===== config.mk =====
export PLATFORM = asap7
export DESIGN_NAME = led_sequencer
export DESIGN_NICKNAME = d
export VERILOG_FILES = /design/src/rtl/led_sequencer.sv
export SDC_FILE = /design/constraint.sdc
export NUM_CORES = 1
export LEC_CHECK = 0
export BUFFER_PORTS_ARGS = -buffer_cell BUFx2_ASAP7_75t_R
export CAP_MARGIN = 10
export CORE_UTILIZATION = 35
export CORNER = TC
export DETAILED_ROUTE_END_ITERATION = 7
export GPL_TIMING_DRIVEN = 0
export PLACE_DENSITY = 0.56
export SYNTH_ARGS = -nofsm -noshare
export SYNTH_HDL_FRONTEND = slang
export SYNTH_SLANG_ARGS = --single-unit

===== constraint.sdc =====
# times in ps, capacitances in fF
create_clock -name clk -period 1780 [get_ports clk]
set_input_delay 267 -clock clk [delete_from_list [all_inputs] [get_ports clk]]
set_output_delay 267 -clock clk [all_outputs]
set_load 0.5 [all_outputs]

===== src/rtl/led_sequencer.sv =====
// LED sequencer: drives NUM_LEDS outputs from a run-time programmable
// prescaler. Display modes are toggle-sequence, chase, bounce and
// all-blink. The prescaler can be paused, and while it is paused a
// single-step input advances the sequence.
//
// state (mode_q) | meaning
// TOGGLE_SEQ     | invert leds[pos] on each advance, pos wraps upward
// CHASE          | single lit LED moving upward with wrap
// BOUNCE         | single lit LED moving up then down, end LEDs lit once
// ALL_BLINK      | every LED inverts on each advance, pos stays 0
module led_sequencer #(
  parameter int NUM_LEDS  = 4,
  parameter int CNT_WIDTH = 32,
  parameter int POS_WIDTH = (NUM_LEDS > 1) ? $clog2(NUM_LEDS) : 1
) (
  input  logic                 clk,
  input  logic                 rst,
  input  logic                 en,
  input  logic                 step,
  input  logic [1:0]           mode,
  input  logic [CNT_WIDTH-1:0] limit,
  output logic [NUM_LEDS-1:0]  leds,
  output logic [POS_WIDTH-1:0] pos,
  output logic                 tick
);

  typedef enum logic [1:0] {
    TOGGLE_SEQ = 2'b00,
    CHASE      = 2'b01,
    BOUNCE     = 2'b10,
    ALL_BLINK  = 2'b11
  } mode_t;

  localparam logic [POS_WIDTH-1:0] POS_LAST = POS_WIDTH'(NUM_LEDS - 1);

  mode_t                mode_q;
  logic [CNT_WIDTH-1:0] count;
  logic [CNT_WIDTH-1:0] lim_eff;
  logic                 at_limit;
  logic                 adv;
  logic                 dir_down;
  logic [POS_WIDTH-1:0] pos_wrap;
  logic [POS_WIDTH-1:0] pos_bounce;
  logic                 dir_bounce;

  // Shifting a NUM_LEDS-wide one keeps the result inside the vector even
  // when pos is wider than needed for non-power-of-2 NUM_LEDS.
  function automatic logic [NUM_LEDS-1:0] onehot(input logic [POS_WIDTH-1:0] p);
    onehot = NUM_LEDS'(1) << p;
  endfunction

  // Prescaler terminal compare; >= lets a lowered limit fire immediately.
  always_comb begin
    lim_eff  = (limit == '0) ? CNT_WIDTH'(1) : limit;
    at_limit = (count >= lim_eff - CNT_WIDTH'(1));
    adv      = en ? at_limit : step;
  end

  // Next position for the wrapping modes and for the bouncing mode.
  always_comb begin
    pos_wrap   = (pos == POS_LAST) ? '0 : pos + POS_WIDTH'(1);
    pos_bounce = pos;
    dir_bounce = dir_down;
    if (NUM_LEDS == 1) begin
      pos_bounce = '0;
    end else if (!dir_down) begin
      if (pos == POS_LAST) begin
        dir_bounce = 1'b1;
        pos_bounce = pos - POS_WIDTH'(1);
      end else begin
        pos_bounce = pos + POS_WIDTH'(1);
      end
    end else begin
      if (pos == '0) begin
        dir_bounce = 1'b0;
        pos_bounce = pos + POS_WIDTH'(1);
      end else begin
        pos_bounce = pos - POS_WIDTH'(1);
      end
    end
  end

  // Sequencer state: reset, mode-change restart, then prescaled advance.
  always_ff @(posedge clk) begin
    if (rst) begin
      leds     <= '0;
      pos      <= '0;
      tick     <= 1'b0;
      count    <= '0;
      dir_down <= 1'b0;
      mode_q   <= mode_t'(mode);
    end else if (mode_t'(mode) != mode_q) begin
      leds     <= '0;
      pos      <= '0;
      tick     <= 1'b0;
      count    <= '0;
      dir_down <= 1'b0;
      mode_q   <= mode_t'(mode);
    end else begin
      tick <= adv;
      if (en) begin
        count <= at_limit ? '0 : count + CNT_WIDTH'(1);
      end
      if (adv) begin
        case (mode_q)
          TOGGLE_SEQ: begin
            leds <= leds ^ onehot(pos);
            pos  <= pos_wrap;
          end
          CHASE: begin
            leds <= onehot(pos_wrap);
            pos  <= pos_wrap;
          end
          BOUNCE: begin
            leds     <= onehot(pos_bounce);
            pos      <= pos_bounce;
            dir_down <= dir_bounce;
          end
          ALL_BLINK: begin
            leds <= ~leds;
          end
          default: begin
            leds <= leds;
          end
        endcase
      end
    end
  end

endmodule


=== After elaboration in Yosys (flattened, before gate mapping) ===
Cells that the tools add are included.

* Register bits: 42
* Input bits: 38
* Output and inout port bits: 7
* Word-level logic and storage cells: 44

* $add $sub $neg: 4
* Order comparisons: 1
* Equality and inequality tests: 5
* Shifts and indexed selects: 3
* Mux-type cells: 14
* Bitwise operators: 2
* Reductions and logical operators: 9

{| class="wikitable"
|+ Operator list
! operator !! count
|-
| $mux W32 || 2
|-
| $add A32 B1 Y32 const B || 1
|-
| $ge A32 B32 Y1 || 1
|-
| $logic_not A32 Y1 || 1
|-
| $sub A32 B1 Y32 const B || 1
|-
| $pmux W4 S4 || 1
|-
| $mux W2 || 6
|-
| $shl A1 B2 Y4 const A || 3
|-
| $eq A2 B2 Y1 const B || 3
|-
| $logic_not A2 Y1 || 2
|-
| $mux W1 || 4
|-
| $not A4 Y4 || 1
|-
| $pmux W2 S2 || 1
|-
| $reduce_and A2 Y1 || 2
|-
| $reduce_bool A2 Y1 || 2
|-
| $reduce_or A2 Y1 || 2
|-
| $xor A4 B4 Y4 || 1
|-
| $add A2 B1 Y2 const B || 1
|-
| $eq A2 B1 Y1 const B || 1
|-
| $ne A2 B2 Y1 || 1
|-
| $sub A2 B1 Y2 const B || 1
|}

=== Logic depth before layout (Yosys ltp) ===
Gate-level depths: netlist of run 1.

* Depth in word-level cells: 6
* Mapped depth: 17
* Mapped depth without buffers: 12

=== Worst setup path after synthesis of run 1 ===
No wires, ideal clock.

* Kind: input to register
* From: in limit[19]
* To: reg count[15]
* Setup time: 6.3 ps
* Arrival: 794.0 ps
* Required time: 1773.7 ps
* Slack: 979.7 ps
* Cell stages on the path: 17
* Path buffers: 5
* Cell sequence: BUFx2 > OR4x1 > NOR3x1 > AND3x1 > BUFx2 > BUFx2 > NOR2x1 > OA21x2 > OR4x1 > OA211x2 > OA211x2 > OA211x2 > OA21x2 > BUFx2 > BUFx2 > AO21x1 > AO32x1

* Word-level cells in the longest chain between the ends: 5

{| class="wikitable"
|+ Ends and longest elaborated chain
! item !! line !! RTL
|-
| start: declaration || 21 || <nowiki>input logic [CNT_WIDTH-1:0] limit,</nowiki>
|-
| $logic_not A32 Y1 || 54 || <nowiki>lim_eff = (limit == '0) ? CNT_WIDTH'(1) : limit;</nowiki>
|-
| $mux W32 (*) || 54 ||
|-
| $sub A32 B1 Y32 (*) || 55 || <nowiki>at_limit = (count >= lim_eff - CNT_WIDTH'(1));</nowiki>
|-
| $ge A32 B32 Y1 (*) || 55 ||
|-
| $mux W32 (*) || 102 || <nowiki>count <= at_limit ? '0 : count + CNT_WIDTH'(1);</nowiki>
|-
| end signal: assignment || 102 ||
|-
| end: declaration || 37 || <nowiki>logic [CNT_WIDTH-1:0] count;</nowiki>
|}

Every way passes the cells marked *; elsewhere a longest branch is shown, timed or not.
A chain may end at the register's enable or synchronous reset.

=== Final worst setup path of run 1 ===
* From: in limit[2]
* To: reg count[15]

Same word-level chain as after synthesis.

==> out/summary.log, run 1 <==
[clock_tree] CTS tree done
[timing] worst hold slack 64.7 ps
[detailed_routing] Routed M2 length 630 µm
[floorplan] placement row count 48
[worst_setup_path] required time of the worst setup path 1834 ps
[detailed_routing] vias per cell 7.50
[timing] setup violators final 0
[timing] Tcrit/Tclk final 46.5%
[floorplan] height of the die 15.3 µm
[logic_synthesis] top cell type by total area after synthesis DFFHQNx1_ASAP7_75t_R
[floorplan] number of placed I/O pins 45
[pwr] switching part of the total power 26.2%
[worst_setup_path] category of the critical setup timing path primary input to flip-flop
[timing] largest clock skew in the final design 3.16 ps
[global_routing] Overflow after GRT 0
[logic_synthesis] post-synth net total 592
[clock_tree] post-cts gate resize count 0
[detailed_routing] antenna violation net count after detailed routing 0
[logic_synthesis] gate count of the mapped netlist 554
[logic_synthesis] largest cells by area after synthesis DFFHQNx1_ASAP7_75t_R (20%), AO21x1_ASAP7_75t_R (12%), XNOR2x2_ASAP7_75t_R (5.5%)
[clock_tree] total clock buffers created by CTS 5
[timing] final critical path time including I/O delays and setup 827 ps
[clock_tree] Setup Buffers After CTS 0
[timing] Worst slew margin 78.8%
[pwr] largest vdd supply drop 0.000334 V
[floorplan] Die Area 233 µm²
[layout] P&R area growth vs syn 11.6%
[global_routing] first-pass GRT wire length 2310 µm
[layout] number of inserted filler cells in the final layout 884
[clock_tree] htree depth 2
[logic_synthesis] Mean Syn Cell Area 0.111 µm²
[global_routing] Overall Global Routing Usage 7.62%
[timing] setup repair after global routing missed its margin no
[logic_synthesis] count of synthesis-stage warnings from yosys 1
[pwr] leakage power 0.0610 µW
[global_routing] fraction of M2 tracks used by global routing 18.2%
[place] Post-DP HPWL 1150 µm
[logic_synthesis] Post-Synthesis Cell Area 61.5 µm²
[clock_tree] Clk Latency, worst-skew pair 58 ps
[detailed_routing] vias post-DR 5249
[global_routing] number of global-route vias before repair 4937
[layout] final standard cell utilization of the core 40.2%
[timing] setup TNS 0 ps
[floorplan] effective utilization at floorplan 36.0%
[layout] total inserted antenna cells 0
[pwr] share of total power in the clock network 36.0%
[worst_setup_path] maximum fanout count along the critical path 10
[place] # placed instances 692
[place] number of input and output port buffers inserted 42
[worst_setup_path] arrival time reported for the critical path endpoint 882 ps
[worst_setup_path] worst path cell trace BUFx2, OR5x1, BUFx2, NOR3x1, AND3x1, BUFx2, BUFx2, NOR2x1, OA21x2, OR4x1, OA211x2, OA211x2, OA211x2, OA21x2, BUFx2, BUFx2, AO21x1, AO32x1
[worst_setup_path] Critical Path Max Stage Delay 48 ps
[layout] Layout Nets 641
[floorplan] Core Area 171 µm²
[pwr] internal cell power 49.0 µW
[worst_setup_path] CP endpoint kind flip-flop
[logic_synthesis] flip-flop and latch count after synthesis 42
[worst_setup_path] kind of start point of the critical path primary input
[timing] number of max-slew violations in the final report 0
[clock_tree] maximum root-to-sink buffer count 2
[global_routing] routing layer with the top usage in global route M2
[logic_synthesis] share of the yosys chip area belonging to registers 19.9%
[detailed_routing] total wire length after detailed routing 1460 µm
[place] post-detailed-placement cell area 67.4 µm²
[place] placer's final routability congestion estimate 0.559
[outcome] status finished, final reports clean
[pwr] part of the total power dissipated in combinational logic 21.7%
[detailed_routing] number of remaining DRC errors 0
[layout] Non-Filler Cell Area, Final 68.6 µm²
[detailed_routing] first drt pass iteration count 4
[timing] maximum clock rate 1.21 GHz
[global_routing] M4 Usage GRT 1.75%
[pwr] switching power of the nets 17.5 µW
[detailed_routing] M3 routed WL 706 µm
[floorplan] Die Span X 15.3 µm
[worst_hold_path] min-delay worst type flip-flop to flip-flop
[detailed_routing] DRC marker count from the first detailed-route iteration 152
[worst_setup_path] cell repeated most along the worst path BUFx2_ASAP7_75t_R
[detailed_routing] Routed wire per std cell 2.09 µm
[worst_setup_path] master of the slowest instance on the critical path OR5x1_ASAP7_75t_R
[clock_tree] cts-stage hold buffer count 0
[timing] final hold violation count 0
[logic_synthesis] Distinct cells, synth 34
[pwr] power density over cell area 969 nW/µm²
[detailed_routing] M4 Wirelength 90 µm
[clock_tree] CTS Root Cell BUFx4_ASAP7_75t_R
[timing] Tightest Pin Transition 68.0 ps
[run] # Max-Cap Violations 0
[clock_tree] clock transition at the registers of the reported paths 26 ps
[pwr] Reg power frac 42.3%
[layout] Cell Count, Final, Fillers Out 700
[clock_tree] CTS Sinks 42
[layout] share of cells above drive strength 1 33.3%
[global_routing] largest net degree at the start of global routing 14
[logic_synthesis] share of Yosys cell area claimed by the top area cell type 19.9%
[global_routing] global routing usage on M3 15.3%
## sequential cells by signal (all words and copies together), names as in the netlist
name / count
count: 32
leds: 4
mode_q: 2
pos: 2
dir_down: 1
tick: 1
## synthesized netlist by cell type
cell,count
AO21x1_ASAP7_75t_R,82
INVx1_ASAP7_75t_R,63
DFFHQNx1_ASAP7_75t_R,42
OR3x1_ASAP7_75t_R,37
OR4x1_ASAP7_75t_R,31
BUFx2_ASAP7_75t_R,30
AND3x1_ASAP7_75t_R,28
OR2x2_ASAP7_75t_R,27
NOR2x1_ASAP7_75t_R,24
OA21x2_ASAP7_75t_R,22
XNOR2x2_ASAP7_75t_R,21
AND2x2_ASAP7_75t_R,19
NAND2x1_ASAP7_75t_R,16
AND4x1_ASAP7_75t_R,13
NOR3x1_ASAP7_75t_R,12
OA211x2_ASAP7_75t_R,11
OAI21x1_ASAP7_75t_R,9
AND5x1_ASAP7_75t_R,8
AO221x1_ASAP7_75t_R,8
OR5x1_ASAP7_75t_R,8
AO32x1_ASAP7_75t_R,7
XOR2x2_ASAP7_75t_R,7
AO22x1_ASAP7_75t_R,5
AOI21x1_ASAP7_75t_R,5
OA22x2_ASAP7_75t_R,4
OA31x2_ASAP7_75t_R,4
OAI22x1_ASAP7_75t_R,3
MAJx2_ASAP7_75t_R,2
AO211x2_ASAP7_75t_R,1
AO222x2_ASAP7_75t_R,1
AO31x2_ASAP7_75t_R,1
AOI211x1_ASAP7_75t_R,1
AOI22x1_ASAP7_75t_R,1
OA221x2_ASAP7_75t_R,1
## final cells by class
cell class / instances / area [µm²] / area share [%]
Multi-Input combinational cell: 419 / 44.3 / 64.6
Sequential cell: 42 / 12.2 / 17.8
Timing Repair Buffer: 42 / 3.06 / 4.46
Tap cell: 96 / 2.80 / 4.08
Inverter: 63 / 2.76 / 4.02
Buffer: 30 / 2.19 / 3.19
Clock buffer: 8 / 1.27 / 1.85
## metal layers
metal  share of wire [%]  up-vias
M2                    43     2872
M1                     -     2113
M3                    48      230
M7                     0        -
M5                   2.5        0
M4                   6.2       34
M6                     0        0
## power by group through the flow
stage	Sequential (µW)	Clock (µW)	Combinational, µW
global route	28.1	25.0	15.1
detailed placement	29.3	0	14.4
CTS	28.1	24.2	14.4
global placement	29.3	0	14.3
finish	28.1	24.0	14.4
floorplan	29.3	0	10.5
## kinds of logic after synthesis
| group | count (synthesis) | synth area share (%) |
|---|---|---|
| xor+xnor | 28 | 7.30 |
| flops | 42 | 19.9 |
| fa+ha+maj | 2 | 0.427 |
| simple gates | 223 | 34.9 |
| buf+inv | 93 | 8.04 |
| compound gates | 166 | 29.4 |
## worst max-delay path: cells and delay by family
| kind | cells | cell delay, ps |
|---|---|---|
| AOI/OAI and AO/OA | 7 | 222 |
| buffers and inverters | 6 | 208 |
| and+or+nand+nor | 5 | 171 |
## final timing paths
check | startpoint | end | slack, ps | depth (start not counted)
setup / recovery | limit[2] | count[15] | 953 | 18
hold reg to reg | leds[1] | leds[1] | 65 | 1
setup reg to reg | count[2] | count[31] | 1143 | 12
hold / removal | leds[1] | leds[1] | 65 | 1
## stage by stage
step / setup WS (ps) / power, µW
final: 953 / 66.5
after global routing: 941 / 68.2
after CTS: 958 / 66.8
after detailed placement: 896 / 43.7
after global placement: 901 / 43.6
after floorplan: 980 / 39.8
## cells in the final DEF, fill, tap and decap left out, drive strengths merged, types with 2 or more instances in the layout
cell | Yosys | layout
AO21 | 82 | 82
BUF | 30 | 80
INV | 63 | 63
DFFHQN | 42 | 42
OR3 | 37 | 37
OR4 | 31 | 31
AND3 | 28 | 28
OR2 | 27 | 27
NOR2 | 24 | 24
OA21 | 22 | 22
XNOR2 | 21 | 21
AND2 | 19 | 19
NAND2 | 16 | 16
AND4 | 13 | 13
NOR3 | 12 | 12
OA211 | 11 | 11
OAI21 | 9 | 9
OR5 | 8 | 8
AO221 | 8 | 8
AND5 | 8 | 8
XOR2 | 7 | 7
AO32 | 7 | 7
AOI21 | 5 | 5
AO22 | 5 | 5
OA22 | 4 | 4
OA31 | 4 | 4
OAI22 | 3 | 3
MAJ | 2 | 2
Note: power is estimated with default switching activity, not from simulation.
==> run 2, diff against run 1 <==
- PLACE_DENSITY: 0.56 -> 0.58
- clock period: 1780 -> 740 ps (I/O delays scaled with it)
==> run 2 against run 1 <==
Compared with the run above: hold slack got worse by 0.47 ps; final area fell by 0.53%; global-route usage rose by 0.051 points; sequential power rose by 140%; setup slack got worse by 880 ps; clock skew rose by 0.32 ps; final cell count did not move; clock power rose by 88%; sequential share of layout area rose by 0.095 points; combinational power rose by 140%; first-iteration DRC count fell by 9.9%; die area did not move.
==> out/summary.log, run 2 (same netlist as run 1, synthesis figures left out) <==
[worst_setup_path] last element of the critical path count[10]
[timing] worst hold slack 64.2 ps [-0.470 ps]
[timing] maximum clock rate 1.50 GHz
[floorplan] effective utilization at floorplan 36.0% [unchanged]
[floorplan] number of placed I/O pins 45 [unchanged]
[floorplan] Die Area 233 µm² [unchanged]
[detailed_routing] DRC marker count from the first detailed-route iteration 137 [-9.9%]
[clock_tree] Clk Latency, worst-skew pair 59 ps [about the same]
[worst_setup_path] depth of the most critical reg-to-reg path 12 [unchanged]
[timing] Tcrit/Tclk final 89.8%
[worst_setup_path] capturing point of the worst reg2reg path count[31]
[clock_tree] htree depth 2 [unchanged]
[clock_tree] total clock buffers created by CTS 5 [unchanged]
[timing] setup TNS 0 ps [unchanged]
[clock_tree] CTS Sinks 42 [unchanged]
[pwr] largest vdd supply drop 0.000750 V [+120%]
[worst_hold_path] min-delay worst type flip-flop to flip-flop
[worst_setup_path] slack of the worst reg-to-reg path 108 ps [-1035 ps]
[layout] total inserted antenna cells 0 [unchanged]
[worst_setup_path] arrival time reported for the critical path endpoint 721 ps [-161 ps]
[clock_tree] clock transition at the registers of the reported paths 28 ps [+2 ps]
[place] placer's final routability congestion estimate 0.536 [-4.3%]
[detailed_routing] number of remaining DRC errors 0 [unchanged]
[layout] top flop regs count: 32 flops, leds: 4 flops
[worst_setup_path] source of the critical timing path limit[2]
[worst_setup_path] launch instance of the worst register-to-register path count[2]
[pwr] leakage power 0.0603 µW [-1.0%]
[pwr] power density over cell area 2160 nW/µm² [+120%]
[detailed_routing] vias per cell 7.54 [+0.61%]
[clock_tree] maximum root-to-sink buffer count 2 [unchanged]
[outcome] status finished, final reports clean
[worst_setup_path] master of the slowest instance on the critical path BUFx2_ASAP7_75t_R
[layout] P&R area growth vs syn 11.0%
[timing] setup violators final 0 [unchanged]
[global_routing] number of global-route vias before repair 4880 [-1.2%]
[global_routing] Overall Global Routing Usage 7.67% [+0.051 points]
[worst_setup_path] required time of the worst setup path 796 ps [-1038 ps]
[worst_setup_path] category of the critical setup timing path primary input to flip-flop
[worst_hold_path] number of cells traversed by the worst hold path 1 [unchanged]
[floorplan] height of the die 15.3 µm [unchanged]
[floorplan] Core Area 171 µm² [unchanged]
[global_routing] Overflow after GRT 0 [unchanged]
[worst_setup_path] CP endpoint kind flip-flop
[layout] Largest Register count
[worst_setup_path] cell repeated most along the worst path BUFx2_ASAP7_75t_R
[run] # Max-Cap Violations 0 [unchanged]
[floorplan] Die Span X 15.3 µm [unchanged]
[layout] commonest cells after routing, fill and taps aside AO21x1_ASAP7_75t_R (82), BUFx2_ASAP7_75t_R (72), INVx1_ASAP7_75t_R (63), DFFHQNx1_ASAP7_75t_R (42), OR3x1_ASAP7_75t_R (37)
[detailed_routing] antenna violation net count after detailed routing 0 [unchanged]
[clock_tree] CTS Root Cell BUFx4_ASAP7_75t_R
[layout] most common library cell in the layout ignoring fill and taps AO21x1_ASAP7_75t_R
[detailed_routing] first drt pass iteration count 4 [unchanged]
[detailed_routing] vias post-DR 5281 [+0.61%]
[layout] share of cells above drive strength 1 33.3% [unchanged]
[worst_setup_path] kind of start point of the critical path primary input
[place] Post-DP HPWL 1150 µm [-0.50%]
[clock_tree] cts-stage hold buffer count 0 [unchanged]
[worst_setup_path] Critical Path Max Stage Delay 49 ps [about the same]
[worst_setup_path] worst path cell trace BUFx2, OR5x1, BUFx2, NOR3x1, AND3x1, BUFx2, BUFx2, NOR2x1, OA21x2, OR4x1, OA211x2, OA211x2, OA211x2, OA21x2, BUFx2, BUFx2, AO21x1, AO32x1
[timing] setup repair after global routing missed its margin no
[clock_tree] CTS tree done
[timing] Tightest Pin Transition 64.7 ps [-3.28 ps]
[layout] number of flip-flops in the largest register 32 [unchanged]
[timing] largest clock skew in the final design 3.48 ps [+0.320 ps]
[worst_setup_path] maximum fanout count along the critical path 10 [unchanged]
[timing] Worst slew margin 79.8% [+1.0 points]
[clock_tree] Setup Buffers After CTS 0 [unchanged]
[layout] Layout Nets 641 [unchanged]
[timing] final critical path time including I/O delays and setup 665 ps
[global_routing] first-pass GRT wire length 2320 µm [+0.22%]
[detailed_routing] total wire length after detailed routing 1470 µm [+0.75%]
[place] number of input and output port buffers inserted 42 [unchanged]
[timing] final hold violation count 0 [unchanged]
[detailed_routing] Routed wire per std cell 2.11 µm [+0.75%]
[floorplan] placement row count 48 [unchanged]
[clock_tree] post-cts gate resize count 0 [unchanged]
[global_routing] largest net degree at the start of global routing 15 [+1]
[timing] number of max-slew violations in the final report 0 [unchanged]
[run 2: cell count changes in the layout (fill, tap and decap cells not counted), sizes merged]
| cell | before | now |
|---|---|---|
| BUF | 80 | 78 |
| INV | 63 | 65 |
[run 2: metal layers]
layer  wire [µm]  part of all wire, %  GRT usage [%]
M2           619                   42           18.2
M5            42                  2.8           1.88
M4            90                  6.1           1.37
M3           722                   49           15.6
M6             0                    0              0
M7             0                    0              0
[run 2: worst min path at each step]
stage             from   endpoint  slack, ps
2_1_floorplan  leds[1]    leds[1]         62
3_3_place_gp   leds[1]    leds[1]         65
3_5_place_dp   leds[1]    leds[1]         65
4_1_cts        leds[1]    leds[1]         65
5_1_grt        mode[0]  mode_q[0]         65
6_report       leds[1]    leds[1]         64
[run 2: metrics by stage]
stage | cell area, µm² | utilization [%] | total power [µW] | setup WS [ps] | std cells
floorplan | 61.5 | - | 95.5 | 95.7 | 554
global placement | 67.4 | 39.4 | 105 | 13.2 | 692
global route | 68.3 | 40.0 | 152 | 62.3 | 700
detailed placement | 67.4 | 39.4 | 105 | 15.6 | 692
CTS | 68.3 | 40.0 | 148 | 79.9 | 700
finish | 68.3 | 40.0 | 147 | 75.5 | 700
[run 2: cell type report]
cell class / count / area (µm²)
fillers: 911 / 102
multi-input cells: 419 / 44.3
flip-flops and latches: 42 / 12.2
repair buffers: 42 / 3.06
well taps: 96 / 2.80
inverters: 63 / 2.76
plain buffers: 30 / 2.19
clock buffers: 6 / 0.714
clock inverters: 2 / 0.190
[run 2: report_power, final]
part | switching [µW] | internal (µW) | total (µW)
clock network | 25.7 | 19.5 | 45.2
registers | 0.484 | 67.1 | 67.6
logic | 17.6 | 16.9 | 34.6
total | 43.9 | 104 | 147
[run 2: worst max-delay path: cells and delay by family]
| kind | cells | cell delay, ps |
|---|---|---|
| buffers and inverters | 6 | 207 |
| AOI/OAI and AO/OA | 7 | 221 |
| and+or+nand+nor | 5 | 170 |
